This run uses the IHP SG13G2 PDK with a modified .lib file. The gates' delay, capacitance and power values were changed, so the results differ from those of the original IHP SG13G2. The other PDK files (.lef, .gds, wire RC) are unchanged.

`src/rtl/mem_stage_if.sv`:
```
// EX/MEM -> MEM stage bus: EX/MEM register outputs in, branch/stall and MEM/WB register outputs out.
interface mem_stage_if #(
  parameter int unsigned WIDTH = 32
);
  logic             mem_read_im;
  logic             mem_write_im;
  logic             branch_im;
  logic             zero_im;
  logic [WIDTH-1:0] alu_out_im32;
  logic [WIDTH-1:0] write_data_im32;
  logic [4:0]       dst_reg_addr_im5;
  logic             reg_write_im;
  logic             mem_to_reg_im;
  logic [WIDTH-1:0] pc_branch_im32;

  logic             pc_src_o;
  logic [WIDTH-1:0] pc_branch_o32;
  logic             stall_o;
  logic [WIDTH-1:0] read_data_ow32;
  logic [WIDTH-1:0] alu_out_ow32;
  logic [4:0]       dst_reg_addr_ow5;
  logic             reg_write_ow;
  logic             mem_to_reg_ow;
  logic             misalign_ow;

  modport master (
    output mem_read_im, mem_write_im, branch_im, zero_im, alu_out_im32,
           write_data_im32, dst_reg_addr_im5, reg_write_im, mem_to_reg_im,
           pc_branch_im32,
    input  pc_src_o, pc_branch_o32, stall_o, read_data_ow32, alu_out_ow32,
           dst_reg_addr_ow5, reg_write_ow, mem_to_reg_ow, misalign_ow
  );

  modport slave (
    input  mem_read_im, mem_write_im, branch_im, zero_im, alu_out_im32,
           write_data_im32, dst_reg_addr_im5, reg_write_im, mem_to_reg_im,
           pc_branch_im32,
    output pc_src_o, pc_branch_o32, stall_o, read_data_ow32, alu_out_ow32,
           dst_reg_addr_ow5, reg_write_ow, mem_to_reg_ow, misalign_ow
  );
endinterface

```
`src/rtl/mem_stage.sv`:
```
// MIPS memory stage: word data memory with MEM_LAT-cycle access, branch resolve, MEM/WB register.
// Optional MEM_MISALIGN_TRAP_EN: misaligned accesses suppress the store/writeback and flag misalign_ow.
module mem_stage #(
  parameter int unsigned WIDTH   = 32,
  parameter int unsigned DEPTH   = 64,
  parameter int unsigned MEM_LAT = 1
) (
  input  logic        clk_i,
  input  logic        reset_i,
  mem_stage_if.slave  bus
);

  localparam int unsigned AW = $clog2(DEPTH);
  localparam int unsigned CW = $clog2(MEM_LAT) + 1;
  localparam logic [CW-1:0] CNT_LAST = CW'(MEM_LAT - 1);

  typedef enum logic {IDLE, BUSY} state_t;

  state_t           state_q, state_d;
  logic [CW-1:0]    cnt_q, cnt_d;

  logic             access_c;
  logic             stall_c;
  logic             complete_c;
  logic             misalign_c;
  logic             store_c;
  logic [AW-1:0]    idx_c;

  logic [WIDTH-1:0] mem [DEPTH];

  logic [WIDTH-1:0] read_data_q;
  logic [WIDTH-1:0] alu_out_q;
  logic [4:0]       dst_reg_addr_q;
  logic             reg_write_q;
  logic             mem_to_reg_q;
  logic             misalign_q;

  assign access_c   = bus.mem_read_im | bus.mem_write_im;
  assign stall_c    = access_c & (cnt_q != CNT_LAST);
  assign complete_c = ~stall_c;
  assign idx_c      = bus.alu_out_im32[2 +: AW];

`ifdef MEM_MISALIGN_TRAP_EN
  assign misalign_c = access_c & (bus.alu_out_im32[1:0] != 2'b00);
`else
  assign misalign_c = 1'b0;
`endif

  assign store_c = bus.mem_write_im & complete_c & ~misalign_c;

  // Branch resolution is purely combinational and ignores stall.
  assign bus.pc_src_o      = bus.branch_im & bus.zero_im;
  assign bus.pc_branch_o32 = bus.pc_branch_im32;
  assign bus.stall_o       = stall_c;

  // Access-latency FSM state register
  always_ff @(posedge clk_i or posedge reset_i) begin
    if (reset_i) begin
      state_q <= IDLE;
      cnt_q   <= '0;
    end else begin
      state_q <= state_d;
      cnt_q   <= cnt_d;
    end
  end

  // Access-latency FSM next state
  always_comb begin
    state_d = state_q;
    cnt_d   = cnt_q;
    case (state_q)
      IDLE: begin
        if (stall_c) begin
          state_d = BUSY;
          cnt_d   = CW'(1);
        end
      end
      BUSY: begin
        // A dropped access mid-sequence abandons it rather than completing.
        if (!access_c || !stall_c) begin
          state_d = IDLE;
          cnt_d   = '0;
        end else begin
          cnt_d = cnt_q + CW'(1);
        end
      end
      default: begin
        state_d = IDLE;
        cnt_d   = '0;
      end
    endcase
  end

  // Data memory: contents are not reset
  always_ff @(posedge clk_i) begin
    if (store_c) begin
      mem[idx_c] <= bus.write_data_im32;
    end
  end

  // MEM/WB register: capture on completion, bubble while stalled
  always_ff @(posedge clk_i or posedge reset_i) begin
    if (reset_i) begin
      read_data_q    <= '0;
      alu_out_q      <= '0;
      dst_reg_addr_q <= '0;
      reg_write_q    <= 1'b0;
      mem_to_reg_q   <= 1'b0;
      misalign_q     <= 1'b0;
    end else if (complete_c) begin
      read_data_q    <= mem[idx_c];
      alu_out_q      <= bus.alu_out_im32;
      dst_reg_addr_q <= bus.dst_reg_addr_im5;
      reg_write_q    <= bus.reg_write_im & ~misalign_c;
      mem_to_reg_q   <= bus.mem_to_reg_im;
      misalign_q     <= misalign_c;
    end else begin
      reg_write_q    <= 1'b0;
      mem_to_reg_q   <= 1'b0;
      misalign_q     <= 1'b0;
    end
  end

  assign bus.read_data_ow32   = read_data_q;
  assign bus.alu_out_ow32     = alu_out_q;
  assign bus.dst_reg_addr_ow5 = dst_reg_addr_q;
  assign bus.reg_write_ow     = reg_write_q;
  assign bus.mem_to_reg_ow    = mem_to_reg_q;
  assign bus.misalign_ow      = misalign_q;

endmodule

```
`src/flat_wrapper.sv`:
```
// flat-port wrapper written by rule: the top's interface ports become plain ports
module mem_stage_flat 
#(
  parameter int unsigned WIDTH   = 32,
  parameter int unsigned DEPTH   = 64,
  parameter int unsigned MEM_LAT = 1
)
  (clk_i, reset_i, bus_mem_read_im, bus_mem_write_im, bus_branch_im, bus_zero_im, bus_alu_out_im32, bus_write_data_im32, bus_dst_reg_addr_im5, bus_reg_write_im, bus_mem_to_reg_im, bus_pc_branch_im32, bus_pc_src_o, bus_pc_branch_o32, bus_stall_o, bus_read_data_ow32, bus_alu_out_ow32, bus_dst_reg_addr_ow5, bus_reg_write_ow, bus_mem_to_reg_ow, bus_misalign_ow);
  mem_stage_if #(.WIDTH(WIDTH)) bus_i ();
  input  logic clk_i;
  input  logic reset_i;
  input wire logic [$bits(bus_i.mem_read_im)-1:0] bus_mem_read_im;
  input wire logic [$bits(bus_i.mem_write_im)-1:0] bus_mem_write_im;
  input wire logic [$bits(bus_i.branch_im)-1:0] bus_branch_im;
  input wire logic [$bits(bus_i.zero_im)-1:0] bus_zero_im;
  input wire logic [$bits(bus_i.alu_out_im32)-1:0] bus_alu_out_im32;
  input wire logic [$bits(bus_i.write_data_im32)-1:0] bus_write_data_im32;
  input wire logic [$bits(bus_i.dst_reg_addr_im5)-1:0] bus_dst_reg_addr_im5;
  input wire logic [$bits(bus_i.reg_write_im)-1:0] bus_reg_write_im;
  input wire logic [$bits(bus_i.mem_to_reg_im)-1:0] bus_mem_to_reg_im;
  input wire logic [$bits(bus_i.pc_branch_im32)-1:0] bus_pc_branch_im32;
  output wire logic [$bits(bus_i.pc_src_o)-1:0] bus_pc_src_o;
  output wire logic [$bits(bus_i.pc_branch_o32)-1:0] bus_pc_branch_o32;
  output wire logic [$bits(bus_i.stall_o)-1:0] bus_stall_o;
  output wire logic [$bits(bus_i.read_data_ow32)-1:0] bus_read_data_ow32;
  output wire logic [$bits(bus_i.alu_out_ow32)-1:0] bus_alu_out_ow32;
  output wire logic [$bits(bus_i.dst_reg_addr_ow5)-1:0] bus_dst_reg_addr_ow5;
  output wire logic [$bits(bus_i.reg_write_ow)-1:0] bus_reg_write_ow;
  output wire logic [$bits(bus_i.mem_to_reg_ow)-1:0] bus_mem_to_reg_ow;
  output wire logic [$bits(bus_i.misalign_ow)-1:0] bus_misalign_ow;
  assign bus_i.mem_read_im = bus_mem_read_im;
  assign bus_i.mem_write_im = bus_mem_write_im;
  assign bus_i.branch_im = bus_branch_im;
  assign bus_i.zero_im = bus_zero_im;
  assign bus_i.alu_out_im32 = bus_alu_out_im32;
  assign bus_i.write_data_im32 = bus_write_data_im32;
  assign bus_i.dst_reg_addr_im5 = bus_dst_reg_addr_im5;
  assign bus_i.reg_write_im = bus_reg_write_im;
  assign bus_i.mem_to_reg_im = bus_mem_to_reg_im;
  assign bus_i.pc_branch_im32 = bus_pc_branch_im32;
  assign bus_pc_src_o = bus_i.pc_src_o;
  assign bus_pc_branch_o32 = bus_i.pc_branch_o32;
  assign bus_stall_o = bus_i.stall_o;
  assign bus_read_data_ow32 = bus_i.read_data_ow32;
  assign bus_alu_out_ow32 = bus_i.alu_out_ow32;
  assign bus_dst_reg_addr_ow5 = bus_i.dst_reg_addr_ow5;
  assign bus_reg_write_ow = bus_i.reg_write_ow;
  assign bus_mem_to_reg_ow = bus_i.mem_to_reg_ow;
  assign bus_misalign_ow = bus_i.misalign_ow;
  mem_stage #(.WIDTH(WIDTH), .DEPTH(DEPTH), .MEM_LAT(MEM_LAT)) u_core (.clk_i(clk_i), .reset_i(reset_i), .bus(bus_i));
endmodule
```
`config.mk`:
```
export PLATFORM = ihp-sg13g2
export DESIGN_NAME = mem_stage_flat
export DESIGN_NICKNAME = d
export VERILOG_FILES = /design/src/rtl/mem_stage_if.sv /design/src/rtl/mem_stage.sv /design/src/flat_wrapper.sv
export SDC_FILE = /design/constraint.sdc
export NUM_CORES = 2
export LEC_CHECK = 0
export ABC_AREA = 0
export BUFFER_PORTS_ARGS = -buffer_cell sg13g2_buf_4
export CAP_MARGIN = 25
export CORE_MARGIN = 20
export CORE_UTILIZATION = 50
export CTS_CLUSTER_DIAMETER = 100
export CTS_CLUSTER_SIZE = 4
export DETAILED_ROUTE_END_ITERATION = 10
export LIB_FILES = /design/modified/sg13g2_stdcell_typ_1p20V_25C.lib
export PLACE_DENSITY = 0.71
export SLEW_MARGIN = 30
export SYNTH_ARGS = -nofsm -noshare
export SYNTH_HDL_FRONTEND = slang
export SYNTH_SLANG_ARGS = --single-unit
export TNS_END_PERCENT = 1
```
`constraint.sdc`:
```
create_clock -name clk_i -period 2.7 [get_ports clk_i]
set_input_delay 0.135 -clock clk_i [delete_from_list [all_inputs] [get_ports clk_i]]
set_output_delay 0.135 -clock clk_i [all_outputs]
set_load 0.02 [all_outputs]
```
`ihp-sg13g2_excerpts/config.mk`:
```
# Some lines of ihp-sg13g2/config.mk
# The design's config.mk overrides what is set with ?=.
export DONT_USE_CELLS += \
sg13g2_lgcp_1 \
sg13g2_sighold \
sg13g2_slgcp_1 \
sg13g2_dfrbp_2
export CORE_MARGIN ?= 17.5
export PLACE_DENSITY ?= 0.65
export MIN_ROUTING_LAYER    ?= Metal2
export MAX_ROUTING_LAYER    ?= Metal5
```
`ihp-sg13g2_excerpts/tech.lef`:
```
# Some lines of ihp-sg13g2/lef/sg13g2_tech.lef
LAYER Metal2
  TYPE ROUTING ;
  DIRECTION VERTICAL ;
  PITCH 0.48 ;
  WIDTH 0.20 ;
END Metal2
LAYER Metal3
  TYPE ROUTING ;
  DIRECTION HORIZONTAL ;
  PITCH 0.42 ;
  WIDTH 0.20 ;
END Metal3
LAYER Metal4
  TYPE ROUTING ;
  DIRECTION VERTICAL ;
  PITCH 0.48 ;
  WIDTH 0.20 ;
END Metal4
LAYER Metal5
  TYPE ROUTING ;
  DIRECTION HORIZONTAL ;
  PITCH 0.42 ;
  WIDTH 0.20 ;
END Metal5
# Some lines of ihp-sg13g2/lef/sg13g2_stdcell.lef
SITE CoreSite
  CLASS CORE ;
  SIZE 0.48 BY 3.78 ;
END CoreSite
```
`ihp-sg13g2_excerpts/setRC.tcl`:
```
# Some lines of ihp-sg13g2/setRC.tcl
# kohm/um and pF/um, for estimates until the routed wires are extracted.
set_layer_rc -layer Metal2 -resistance 2.53519E-03 -capacitance 1.69121E-04
set_layer_rc -layer Metal3 -resistance 1.54329E-03 -capacitance 1.82832E-04
set_layer_rc -layer Metal4 -resistance 6.31424E-04 -capacitance 1.66454E-04
set_layer_rc -layer Metal5 -resistance 6.84051E-04 -capacitance 8.57431E-05
set_wire_rc -signal -resistance 2.07259E-03 -capacitance 1.73072E-04
set_wire_rc -clock -resistance 2.48603E-03 -capacitance 1.44812E-04
```
`ihp-sg13g2_excerpts/modified/cells.lib`:
```
/* modified .lib: these are not the original PDK's values */
/* An excerpt, not the whole library; the values are the modified ones that the flow read. Cells:
   for some kinds of gate, the type with the most total area after synthesis. It also covers part of
   the worst setup path after synthesis. Some of that path's arcs have their delay table, with only
   the index points near the path's slews and loads. Of an arc's conditions, only those that set its
   delay on the path are kept. Further tables are examples, with their first few index points only.
   Other cells, attributes and tables are omitted. */
/* /design/modified/sg13g2_stdcell_typ_1p20V_25C.lib (modified) */
library (sg13g2_stdcell_typ_1p20V_25C) {
  delay_model : table_lookup;
  capacitive_load_unit (1,pf);
  leakage_power_unit : "1pW";
  time_unit : "1ns";
  voltage_unit : "1V";
  nom_voltage : 1.2;
  power_lut_template (POWER_7x7ds1) {
    variable_1 : input_transition_time;
    variable_2 : total_output_net_capacitance;
  }
  lu_table_template (TIMING_DELAY_7x7ds1) {
    variable_1 : input_net_transition;
    variable_2 : total_output_net_capacitance;
  }
  power_lut_template (passive_POWER_7x1ds1) {
    variable_1 : input_transition_time;
  }
  cell (sg13g2_a221oi_1) {
    area : 14.5152;
    pin (Y) {
      direction : "output";
      function : "!((A1*A2)+(B1*B2)+C1)";
      timing () {
        related_pin : "A2";
        timing_sense : negative_unate;
        timing_type : combinational;
        when : "(A1 * B1 * !B2 * !C1)";
        cell_rise (TIMING_DELAY_7x7ds1) {
          index_1 ("0.0186, 0.0966, 0.174, 0.3294");
          index_2 ("0.001, 0.0234, 0.039");
          values ( \
            "0.21589, 0.579268, 0.829026", \
            "0.270976, 0.636641, 0.886777", \
            "0.308399, 0.679264, 0.929798", \
            "0.364413, 0.756281, 1.00975" \
          );
        }
      }
    }
    pin (A1) {
      direction : "input";
      capacitance : 0.00296655;
      rise_capacitance : 0.00294125;
      fall_capacitance : 0.00299185;
    }
    pin (A2) {
      direction : "input";
      capacitance : 0.00300247;
      rise_capacitance : 0.00305076;
      fall_capacitance : 0.00295419;
    }
    pin (B1) {
      direction : "input";
      capacitance : 0.00292453;
      rise_capacitance : 0.00291621;
      fall_capacitance : 0.00293285;
    }
    pin (B2) {
      direction : "input";
      capacitance : 0.00302059;
      rise_capacitance : 0.00308525;
      fall_capacitance : 0.00295594;
    }
    pin (C1) {
      direction : "input";
      capacitance : 0.0028559;
      rise_capacitance : 0.00293337;
      fall_capacitance : 0.00277843;
    }
  }
  cell (sg13g2_a22oi_1) {
    area : 10.8486;
    cell_leakage_power : 97.2055;
    pin (Y) {
      direction : "output";
      function : "!((A1*A2)+(B1*B2))";
    }
    pin (A1) {
      direction : "input";
      capacitance : 0.00310361;
      rise_capacitance : 0.00308057;
      fall_capacitance : 0.00312665;
    }
    pin (A2) {
      direction : "input";
      capacitance : 0.00309569;
      rise_capacitance : 0.00314706;
      fall_capacitance : 0.00304433;
    }
    pin (B1) {
      direction : "input";
      capacitance : 0.00303787;
      rise_capacitance : 0.00317505;
      fall_capacitance : 0.0029007;
    }
    pin (B2) {
      direction : "input";
      capacitance : 0.00301539;
      rise_capacitance : 0.00307879;
      fall_capacitance : 0.002952;
    }
  }
  cell (sg13g2_and2_1) {
    area : 9.072;
    cell_leakage_power : 166.508;
    pin (X) {
      direction : "output";
      function : "(A*B)";
    }
    pin (A) {
      direction : "input";
      capacitance : 0.00175437;
      rise_capacitance : 0.00175562;
      fall_capacitance : 0.00175311;
    }
    pin (B) {
      direction : "input";
      capacitance : 0.00174992;
      rise_capacitance : 0.00178675;
      fall_capacitance : 0.00171309;
    }
  }
  cell (sg13g2_and3_2) {
    area : 12.7008;
    pin (X) {
      direction : "output";
      function : "(A*B*C)";
      timing () {
        related_pin : "A";
        timing_sense : positive_unate;
        timing_type : combinational;
        cell_fall (TIMING_DELAY_7x7ds1) {
          index_1 ("0.0186, 0.0966");
          index_2 ("0.001, 0.0468, 0.078");
          values ( \
            "0.112658, 0.213526, 0.268208", \
            "0.172585, 0.27499, 0.329863" \
          );
        }
      }
    }
    pin (A) {
      direction : "input";
      capacitance : 0.00176258;
      rise_capacitance : 0.00176;
      fall_capacitance : 0.00176515;
    }
    pin (B) {
      direction : "input";
      capacitance : 0.00174153;
      rise_capacitance : 0.00177387;
      fall_capacitance : 0.00170919;
    }
    pin (C) {
      direction : "input";
      capacitance : 0.00174421;
      rise_capacitance : 0.00178431;
      fall_capacitance : 0.00170411;
    }
  }
  cell (sg13g2_and4_1) {
    area : 14.5152;
    pin (X) {
      direction : "output";
      function : "(A*B*C*D)";
      timing () {
        related_pin : "B";
        timing_sense : positive_unate;
        timing_type : combinational;
        cell_rise (TIMING_DELAY_7x7ds1) {
          index_1 ("0.0186, 0.0966, 0.174");
          index_2 ("0.001, 0.0234, 0.039");
          values ( \
            "0.196478, 0.324627, 0.393875", \
            "0.241851, 0.370439, 0.440414", \
            "0.278062, 0.408901, 0.47916" \
          );
        }
      }
    }
    pin (A) {
      direction : "input";
      capacitance : 0.00163514;
      rise_capacitance : 0.00162592;
      fall_capacitance : 0.00164437;
    }
    pin (B) {
      direction : "input";
      capacitance : 0.0017221;
      rise_capacitance : 0.00174588;
      fall_capacitance : 0.0016983;
    }
    pin (C) {
      direction : "input";
      capacitance : 0.00171892;
      rise_capacitance : 0.00174913;
      fall_capacitance : 0.00168871;
    }
    pin (D) {
      direction : "input";
      capacitance : 0.00172441;
      rise_capacitance : 0.00176114;
      fall_capacitance : 0.00168768;
    }
  }
  cell (sg13g2_buf_16) {
    area : 45.36;
    pin (X) {
      direction : "output";
      function : "A";
      timing () {
        related_pin : "A";
        timing_sense : positive_unate;
        timing_type : combinational;
        cell_fall (TIMING_DELAY_7x7ds1) {
          index_1 ("0.0186, 0.0966");
          index_2 ("0.001, 0.3744, 0.624");
          values ( \
            "0.10794, 0.221548, 0.282684", \
            "0.171268, 0.287088, 0.348074" \
          );
        }
      }
    }
    pin (A) {
      direction : "input";
      capacitance : 0.0141514;
      rise_capacitance : 0.0143887;
      fall_capacitance : 0.0139141;
    }
  }
  cell (sg13g2_buf_8) {
    area : 23.5872;
    cell_leakage_power : 664.982;
    pin (X) {
      direction : "output";
      function : "A";
      timing () {
        related_pin : "A";
        timing_sense : positive_unate;
        timing_type : combinational;
        cell_fall (TIMING_DELAY_7x7ds1) {
          index_1 ("0.0186, 0.0966");
          index_2 ("0.001, 0.1872");
          values ( \
            "0.1078, 0.219879", \
            "0.171339, 0.285486" \
          );
        }
      }
      internal_power () {
        related_pin : "A";
        rise_power (POWER_7x7ds1) {
          index_1 ("0.0186, 0.0966, 0.174");
          index_2 ("0.001, 0.1872");
          values ( \
            "0.0608949, 0.0678594", \
            "0.0596954, 0.0645145", \
            "0.0604449, 0.0635059" \
          );
        }
      }
    }
    pin (A) {
      direction : "input";
      capacitance : 0.0071096;
      rise_capacitance : 0.00722835;
      fall_capacitance : 0.00699086;
    }
  }
  cell (sg13g2_dfrbpq_1) {
    area : 48.9888;
    cell_leakage_power : 658.566;
    pin (Q) {
      direction : "output";
      function : "IQ";
      timing () {
        related_pin : "CLK";
        timing_sense : non_unate;
        timing_type : rising_edge;
        cell_rise (TIMING_DELAY_7x7ds1) {
          index_1 ("0.0186, 0.0966");
          index_2 ("0.001, 0.0234");
          values ( \
            "0.209458, 0.296885", \
            "0.259803, 0.348001" \
          );
        }
      }
    }
    pin (CLK) {
      direction : "input";
      capacitance : 0.00279738;
      rise_capacitance : 0.00299904;
      fall_capacitance : 0.0025621;
      internal_power () {
        rise_power (passive_POWER_7x1ds1) {
          index_1 ("0.0186, 0.0966, 0.174");
          values ( \
            "0.0164597, 0.0158841, 0.0159235" \
          );
        }
      }
    }
    pin (D) {
      direction : "input";
      capacitance : 0.00143382;
      rise_capacitance : 0.00142363;
      fall_capacitance : 0.00144402;
    }
    pin (RESET_B) {
      direction : "input";
      capacitance : 0.00513753;
      rise_capacitance : 0.00514756;
      fall_capacitance : 0.00512916;
    }
    ff (IQ,IQN) {
      clear : "RESET_B'";
      clocked_on : "CLK";
      next_state : "D";
    }
  }
  cell (sg13g2_inv_1) {
    area : 5.4432;
    cell_leakage_power : 45.9923;
    pin (Y) {
      direction : "output";
      function : "!(A)";
      timing () {
        related_pin : "A";
        timing_sense : negative_unate;
        timing_type : combinational;
        cell_rise (TIMING_DELAY_7x7ds1) {
          index_1 ("0.0186, 0.0966, 0.174");
          index_2 ("0.001, 0.0234");
          values ( \
            "0.0382503, 0.157908", \
            "0.0740901, 0.236925", \
            "0.0919943, 0.299516" \
          );
        }
      }
    }
    pin (A) {
      direction : "input";
      capacitance : 0.00246601;
      rise_capacitance : 0.00251051;
      fall_capacitance : 0.00242151;
    }
  }
  cell (sg13g2_mux2_1) {
    area : 18.144;
    cell_leakage_power : 201.998;
    pin (X) {
      direction : "output";
      function : "(!S*A0)+(S*A1)";
      timing () {
        related_pin : "A0";
        timing_sense : positive_unate;
        timing_type : combinational;
        cell_rise (TIMING_DELAY_7x7ds1) {
          index_1 ("0.0186, 0.0966");
          index_2 ("0.001, 0.0234");
          values ( \
            "0.10809, 0.204709", \
            "0.156678, 0.253753" \
          );
        }
      }
      internal_power () {
        related_pin : "S";
        rise_power (POWER_7x7ds1) {
          index_1 ("0.0186, 0.0966, 0.174");
          index_2 ("0.001, 0.0234");
          values ( \
            "0.0129798, 0.013524", \
            "0.0128492, 0.0133658", \
            "0.0128045, 0.01322" \
          );
        }
      }
    }
    pin (A0) {
      direction : "input";
      capacitance : 0.00189077;
      rise_capacitance : 0.00191965;
      fall_capacitance : 0.00186189;
    }
    pin (A1) {
      direction : "input";
      capacitance : 0.00196153;
      rise_capacitance : 0.00199029;
      fall_capacitance : 0.00193278;
    }
    pin (S) {
      direction : "input";
      capacitance : 0.00343421;
      rise_capacitance : 0.00346568;
      fall_capacitance : 0.00340274;
    }
  }
  cell (sg13g2_nand2_1) {
    area : 7.2576;
    cell_leakage_power : 76.3709;
    pin (Y) {
      direction : "output";
      function : "!(A*B)";
    }
    pin (A) {
      direction : "input";
      capacitance : 0.0023376;
      rise_capacitance : 0.00237139;
      fall_capacitance : 0.00230382;
    }
    pin (B) {
      direction : "input";
      capacitance : 0.00241228;
      rise_capacitance : 0.00250778;
      fall_capacitance : 0.00231676;
    }
  }
  cell (sg13g2_nand4_1) {
    area : 10.8864;
    pin (Y) {
      direction : "output";
      function : "!(A*B*C*D)";
      timing () {
        related_pin : "B";
        timing_sense : negative_unate;
        timing_type : combinational;
        cell_fall (TIMING_DELAY_7x7ds1) {
          index_1 ("0.0186, 0.0966, 0.174, 0.3294");
          index_2 ("0.001, 0.0234, 0.039");
          values ( \
            "0.101849, 0.356353, 0.531291", \
            "0.138859, 0.402152, 0.577947", \
            "0.165216, 0.445581, 0.622669", \
            "0.2033, 0.524564, 0.709044" \
          );
        }
      }
    }
    pin (A) {
      direction : "input";
      capacitance : 0.00232553;
      rise_capacitance : 0.002351;
      fall_capacitance : 0.00230006;
    }
    pin (B) {
      direction : "input";
      capacitance : 0.00243838;
      rise_capacitance : 0.00251665;
      fall_capacitance : 0.00236009;
    }
    pin (C) {
      direction : "input";
      capacitance : 0.00245355;
      rise_capacitance : 0.00254212;
      fall_capacitance : 0.00236497;
    }
    pin (D) {
      direction : "input";
      capacitance : 0.00242947;
      rise_capacitance : 0.00252823;
      fall_capacitance : 0.00233071;
    }
  }
  cell (sg13g2_nor2_1) {
    area : 7.2576;
    cell_leakage_power : 83.7527;
    pin (Y) {
      direction : "output";
      function : "!(A+B)";
      timing () {
        related_pin : "A";
        timing_sense : negative_unate;
        timing_type : combinational;
        cell_rise (TIMING_DELAY_7x7ds1) {
          index_1 ("0.0186, 0.0966");
          index_2 ("0.001, 0.0234, 0.039");
          values ( \
            "0.0444648, 0.183292, 0.278458", \
            "0.0695472, 0.216282, 0.311768" \
          );
        }
      }
    }
    pin (A) {
      direction : "input";
      capacitance : 0.0022197;
      rise_capacitance : 0.00219889;
      fall_capacitance : 0.0022405;
    }
    pin (B) {
      direction : "input";
      capacitance : 0.00213091;
      rise_capacitance : 0.00218472;
      fall_capacitance : 0.0020771;
    }
  }
  cell (sg13g2_o21ai_1) {
    area : 9.072;
    cell_leakage_power : 151.968;
    pin (Y) {
      direction : "output";
      function : "!((A1+A2)*B1)";
      timing () {
        related_pin : "A1";
        timing_sense : negative_unate;
        timing_type : combinational;
        cell_rise (TIMING_DELAY_7x7ds1) {
          index_1 ("0.0186, 0.0966, 0.174");
          index_2 ("0.001, 0.0234, 0.039");
          values ( \
            "0.115636, 0.386875, 0.572602", \
            "0.164953, 0.442935, 0.629153", \
            "0.197019, 0.490913, 0.677812" \
          );
        }
      }
    }
    pin (A1) {
      direction : "input";
      capacitance : 0.0030344;
      rise_capacitance : 0.00311776;
      fall_capacitance : 0.00295103;
    }
    pin (A2) {
      direction : "input";
      capacitance : 0.00300654;
      rise_capacitance : 0.00317479;
      fall_capacitance : 0.00283829;
    }
    pin (B1) {
      direction : "input";
      capacitance : 0.00288867;
      rise_capacitance : 0.00296966;
      fall_capacitance : 0.00280768;
    }
  }
  cell (sg13g2_or2_1) {
    area : 9.072;
    cell_leakage_power : 91.916;
    pin (X) {
      direction : "output";
      function : "(A+B)";
      timing () {
        related_pin : "A";
        timing_sense : positive_unate;
        timing_type : combinational;
        cell_rise (TIMING_DELAY_7x7ds1) {
          index_1 ("0.0186, 0.0966");
          index_2 ("0.001, 0.0234, 0.039");
          values ( \
            "0.0766587, 0.166384, 0.225453", \
            "0.127201, 0.217638, 0.276779" \
          );
        }
      }
    }
    pin (A) {
      direction : "input";
      capacitance : 0.00237;
      rise_capacitance : 0.00236093;
      fall_capacitance : 0.00237906;
    }
    pin (B) {
      direction : "input";
      capacitance : 0.00220524;
      rise_capacitance : 0.002255;
      fall_capacitance : 0.00215546;
    }
  }
  cell (sg13g2_tiehi) {
    area : 7.2576;
    cell_leakage_power : 59.2274;
    pin (L_HI) {
      direction : "output";
      function : "1";
    }
  }
}
```
(results with the modified .lib)
Yosys cells after proc, flatten, opt, wreduce, memory -nomap -nowiden
Memory sizes are Yosys's and may differ from the RTL's. A register that Yosys moved wholly into a read port is not among the register bits. Cells that the tools add are included.

Word-level logic and storage cells: 29. Memories kept: 1. Bits in writable memories: 2048. Bits of input ports: 109. Flip-flop bits (word level): 41.

Memory list: u_core.mem (depth 64, bits a word 32, rd ports 1, clocked after Yosys merged registers in 1, wr ports 1, line mem_stage.sv:29) `logic [WIDTH-1:0] mem [DEPTH];`.

Eq/ne operators: 1. Bitwise gates (word level): 6. Muxes and demuxes: 10. Reduce and logical (&&, ||, !) cells: 4. Add/subtract/negate cells: 1.

Operators by type and width (number): $mux 1 (8); $pmux 1 s2 (2); $and 1x1->1 (3); $logic_not 1->1 (3); $ne 2x1->1 const B (1); $not 1->1 (2); $add 1x1->1 const B (1); $logic_or 1x1->1 (1); $or 1x1->1 (1).

Longest topological paths before layout
Depth in word-level cells: 6. Mapped depth: 12. Mapped depth without buffers: 6.

Worst setup path after synthesis
No wires, ideal clock.

Path kind: input-to-reg. Start: input port bus_alu_out_im32[2]. End: register u_core.read_data_q[27], in the netlist u_core.bus.read_data_ow32[27], read port of u_core.mem. Setup time: 212 ps. Cell stages on the path: 10. Arrival: 1804 ps. Buffers on the path: 4. Setup slack: 684 ps. Data required time: 2488 ps. Path through: buf_8 > buf_16 > buf_16 > and3_2 > buf_8 > a22oi_1 > nand4_1 > a221oi_1 > and4_1 > a22oi_1.

RTL lines: start, declared (line flat_wrapper.sv:16) `input wire logic [$bits(bus_i.alu_out_im32)-1:0] bus_alu_out_im32;`; end, declared (line mem_stage.sv:31) `logic [WIDTH-1:0] read_data_q;`.

The excerpt's cells in the synthesized netlist
Instances and area: dfrbpq_1 (number 2121, area of all instances 103905.2 µm²); mux2_1 (number 2421, area of all instances 43926.6 µm²); buf_8 (number 337, area of all instances 7948.9 µm²); a22oi_1 (number 370, area of all instances 4014.0 µm²); a221oi_1 (number 193, area of all instances 2801.4 µm²); buf_16 (number 37, area of all instances 1678.3 µm²); o21ai_1 (number 169, area of all instances 1533.2 µm²); nor2_1 (number 130, area of all instances 943.5 µm²); nand2_1 (number 107, area of all instances 776.6 µm²); and2_1 (number 49, area of all instances 444.5 µm²); and4_1 (number 24, area of all instances 348.4 µm²); inv_1 (number 49, area of all instances 266.7 µm²); nand4_1 (number 19, area of all instances 206.8 µm²); or2_1 (number 21, area of all instances 190.5 µm²); and3_2 (number 1, area of all instances 12.7 µm²); tiehi (number 1, area of all instances 7.3 µm²); types not in the excerpt (19) (number 1150, area of all instances 15749.0 µm²); all cells (number 7199, area of all instances 184753.6 µm²).

Worst setup path after synthesis, arc by arc
No wires, ideal clock.

Path kind: input-to-reg. Arrival at the input port: 0.1350 ns.

Arcs: buf_8 (arc A to X, edges fall to fall, slew at the input 0.0000 ns, output load 0.0163 pF, cell delay 0.1018 ns, output arrival 0.2368 ns); buf_16 (arc A to X, edges fall to fall, slew at the input 0.0361 ns, output load 0.0340 pF, cell delay 0.1322 ns, output arrival 0.3690 ns); buf_16 (arc A to X, edges fall to fall, slew at the input 0.0392 ns, output load 0.0495 pF, cell delay 0.1395 ns, output arrival 0.5085 ns); and3_2 (arc A to X, edges fall to fall, slew at the input 0.0442 ns, output load 0.0070 pF, cell delay 0.1456 ns, output arrival 0.6541 ns); buf_8 (arc A to X, edges fall to fall, slew at the input 0.0444 ns, output load 0.0276 pF, cell delay 0.1449 ns, output arrival 0.7990 ns); a22oi_1 (arc A2 to Y, edges fall to rise, slew at the input 0.0457 ns, output load 0.0025 pF, cell delay 0.1470 ns, output arrival 0.9459 ns); nand4_1 (arc B to Y, edges rise to fall, slew at the input 0.1191 ns, output load 0.0030 pF, cell delay 0.1699 ns, output arrival 1.1159 ns); a221oi_1 (arc A2 to Y, edges fall to rise, slew at the input 0.1214 ns, output load 0.0018 pF, cell delay 0.2952 ns, output arrival 1.4110 ns); and4_1 (arc B to X, edges rise to rise, slew at the input 0.1727 ns, output load 0.0032 pF, cell delay 0.2902 ns, output arrival 1.7012 ns); a22oi_1 (arc B1 to Y, edges rise to fall, slew at the input 0.0645 ns, output load 0.0014 pF, cell delay 0.1027 ns, output arrival 1.8039 ns).

Arrival: 1.8039 ns. Data required time: 2.4882 ns. Setup slack: 0.6843 ns.

(results with the modified .lib)
==> impl_metrics.yaml <==
synth:
  yosysUniqueCellTypes: 35
  synth_top_area_frac: 0.562
  synth_cells: 7199
  synth_seq_cells: 2121
  synth_area_leader_cell: "dfrbpq_1"
  ys.flop_type: "dfrbpq_1"
  yosysSeqAreaShare: 0.562
  synthTopCellsByCount: "mux2_1 (2,421), dfrbpq_1 (2,121), a22oi_1 (370)"
  netlist_area_sq_um: 185000
  ys_top_cells_by_area: "dfrbpq_1 (56%), mux2_1 (24%), buf_8 (4.3%), mux4_1 (3.2%), a22oi_1 (2.2%)"
  yosysMostFrequentCell: "mux2_1"
  syn_avg_cell_area_sq_um: 25.7
  synth_warnings: 1
drt:
  wire_per_inst_um: 44.7
  drc: 0
  dr.pass1.iters: 5
  wl_metal4_um: 33500
  vias_per_cell: 6.59
  detail-route-antenna-nets: 0
  num_vias: 73474
  wl_metal3_um: 225000
  routed_wl_um: 499000
  drt-metal2-wl_um: 237000
  first_iter_violations: 6021
clocking:
  clock_latency_ns: 0.88
  cts-root-buf: "buf_16"
  cts_tree: "done"
  htree_levels: 7
  cts_max_path_buffers: 4
  cts_sinks: 2121
  numCtsBuffers: 677
  clkTransAtPathRegs_ns: 0.04
critical_path:
  crit_top_cell: "a22oi_1"
  cp_cell_sequence: "buf_4, dlygate4sd3_1, buf_1, inv_1, nor2_1, buf_2, a22oi_1, and4_1, a22oi_1"
  cp.required_ns: 3.39
  rr_worst_depth: 10
  critPathMaxStageDelay_ns: 0.75
  path_max_fanout: 8
  path_class: "primary input to flip-flop"
  critPathArrivalTime_ns: 3.50
  worst_setup_path_end_kind: "flip-flop"
  start_kind: "primary input"
  slowest_stage: "dlygate4sd3_1"
sta:
  fmax_mhz: 356
  rsz0062_at_grt: "yes"
  fin_ws_ns: -0.113
  report.final.hold_viol_count: 0
  skew_ns: 0.0205
  drv_fanout: 1
  slew_violations: 0
  slew_headroom: 0.689
  setup_tns_ns: -1.33
  period_share: 1.04
  min_period_ns: 2.81
  setup_viol: 33
  worst-slew-pin-transition_ns: 0.779
floorplan:
  die_area_sq_um: 420000
  io_pins: 215
  die_height_um: 648
  tap_cells: 0
  die_w_um: 648
  initial_core_util: 0.503
  core_region_area_sq_um: 368000
  core.rowCount: 160
power:
  max-vdd-ir-drop_v: 0.0153
  power.leakage_nw: 10600
  power_mw: 163
  powerDensity_nw_per_um2: 680
grt:
  grt_antenna_before_repair: 4
  gr-total-overflow: 0
  grt_pass1_vias: 74742
  grt_start_max_net_pins: 17
  grt_use_total: 0.148
  grt_first_pass_wirelength_um: 689000
placed_design:
  gp_congestion: 0.510
  io_buffer_count: 149
  hpwlAfterDp_um: 371000
  dp.cells: 10287
status:
  violations: "max-fanout violations, negative setup slack"
  status: "finished, violations left"
final_layout:
  drive_gt1_frac: 0.162
  nets: 11152
  syn2layout_area_growth_pct: 29.7
  stdcell_count: 11156
hold_path:
  hold_class: "primary input to async pin"
run:
  maxCapViolations: 0
==> power breakdown <==
group,switching [mW],internal [mW]
sequential,1.35,71.2
clock,13.4,69.1
combinational,2.93,5.10
==> repair_timing <==
item	CTS	global route
endpoints found under the hold margin	984	0
cloned	0	0
pin swaps	2	2
hold buffers	67	0
setup buffers	6	4
gates resized for setup	83	164
setup endpoints to repair	687	1290
==> state kept, by name (all words and copies together), names as in the netlist <==
register	flops
u_core.state_q	1
u_core.bus.read_data_ow32	32
u_core.bus.alu_out_ow32	32
u_core.bus.mem_to_reg_ow	1
u_core.bus.dst_reg_addr_ow5	5
u_core.cnt_q	1
u_core.mem	2048
u_core.bus.reg_write_ow	1
==> cell usage in the layout (no fill, tap or decap), types with 69 or more instances in the layout <==
cell type     n
a221oi_1    193
nand3_1      69
mux2_1     2421
nand2_1     104
o21ai_1     169
dfrbpq_1   2121
a22oi_1     370
a21oi_1     154
buf_2       700
mux4_1      157
nor2_1      116
tiehi      2048
buf_16      790
buf_1       962
buf_4       251
==> path summary, 6_finish.rpt <==
kind	startpoint	end	slack, ns
worst max-delay path	bus_alu_out_im32[7]	u_core.bus.read_data_ow32[25]	-0.11
worst min-delay path	reset_i	u_core.bus.read_data_ow32[0]	0.13
worst max register to register	u_core.cnt_q	u_core.mem[37][15]	-0.04
worst min register to register	u_core.state_q	u_core.cnt_q	0.31
max in group asynchronous	reset_i	u_core.bus.read_data_ow32[13]	1.35
min in group clk_i	bus_reg_write_im	u_core.bus.reg_write_ow	0.19
==> through the flow <==
stage / hold WS [ns] / setup WS [ns] / util / instance area (sq um)
after global routing: 0.0102 / -0.122 / 0.652 / 240000
final: 0.128 / -0.113 / 0.652 / 240000
after CTS: 0.00686 / -0.124 / 0.650 / 239000
after global placement: 0.270 / -1.46 / 0.548 / 201000
after detailed placement: 0.270 / -1.47 / 0.548 / 201000
after floorplan: 0.264 / 0.684 / - / 200000
==> layer usage <==
| layer | part of all wire | GRT usage | vias up |
|---|---|---|---|
| Metal1 | - | - | 33979 |
| Metal2 | 0.48 | 0.340 | 35916 |
| Metal3 | 0.45 | 0.244 | 3358 |
| Metal4 | 0.067 | 0.0153 | 221 |
| Metal5 | 0.0077 | 0.00211 | - |
==> kinds of logic after synthesis <==
kind of cell / share of synthesized area
buffers and inverters: 0.0816
DFF: 0.562
AOI/OAI and AO/OA: 0.0568
muxes: 0.270
other: 0.0000786
and+or+nand+nor: 0.0290
==> worst max-delay path: cells and delay by family <==
kind | cells | cell delay, ns
compound gates | 2 | 0.60
buf+inv | 5 | 1.90
simple gates | 2 | 0.86
==> cell type report <==
class | count | area (sq um)
Fill cell | 15490 | 128000
Clock buffer | 788 | 35700
Clock inverter | 2 | 14.5
Timing Repair Buffer | 2020 | 19100
Multi-Input combinational cell | 4124 | 65800
Inverter | 50 | 288
Antenna cell | 2 | 10.9
Sequential cell | 2121 | 104000
Tie cell | 2049 | 14900
No activity file was read; power rests on OpenSTA's default activity.
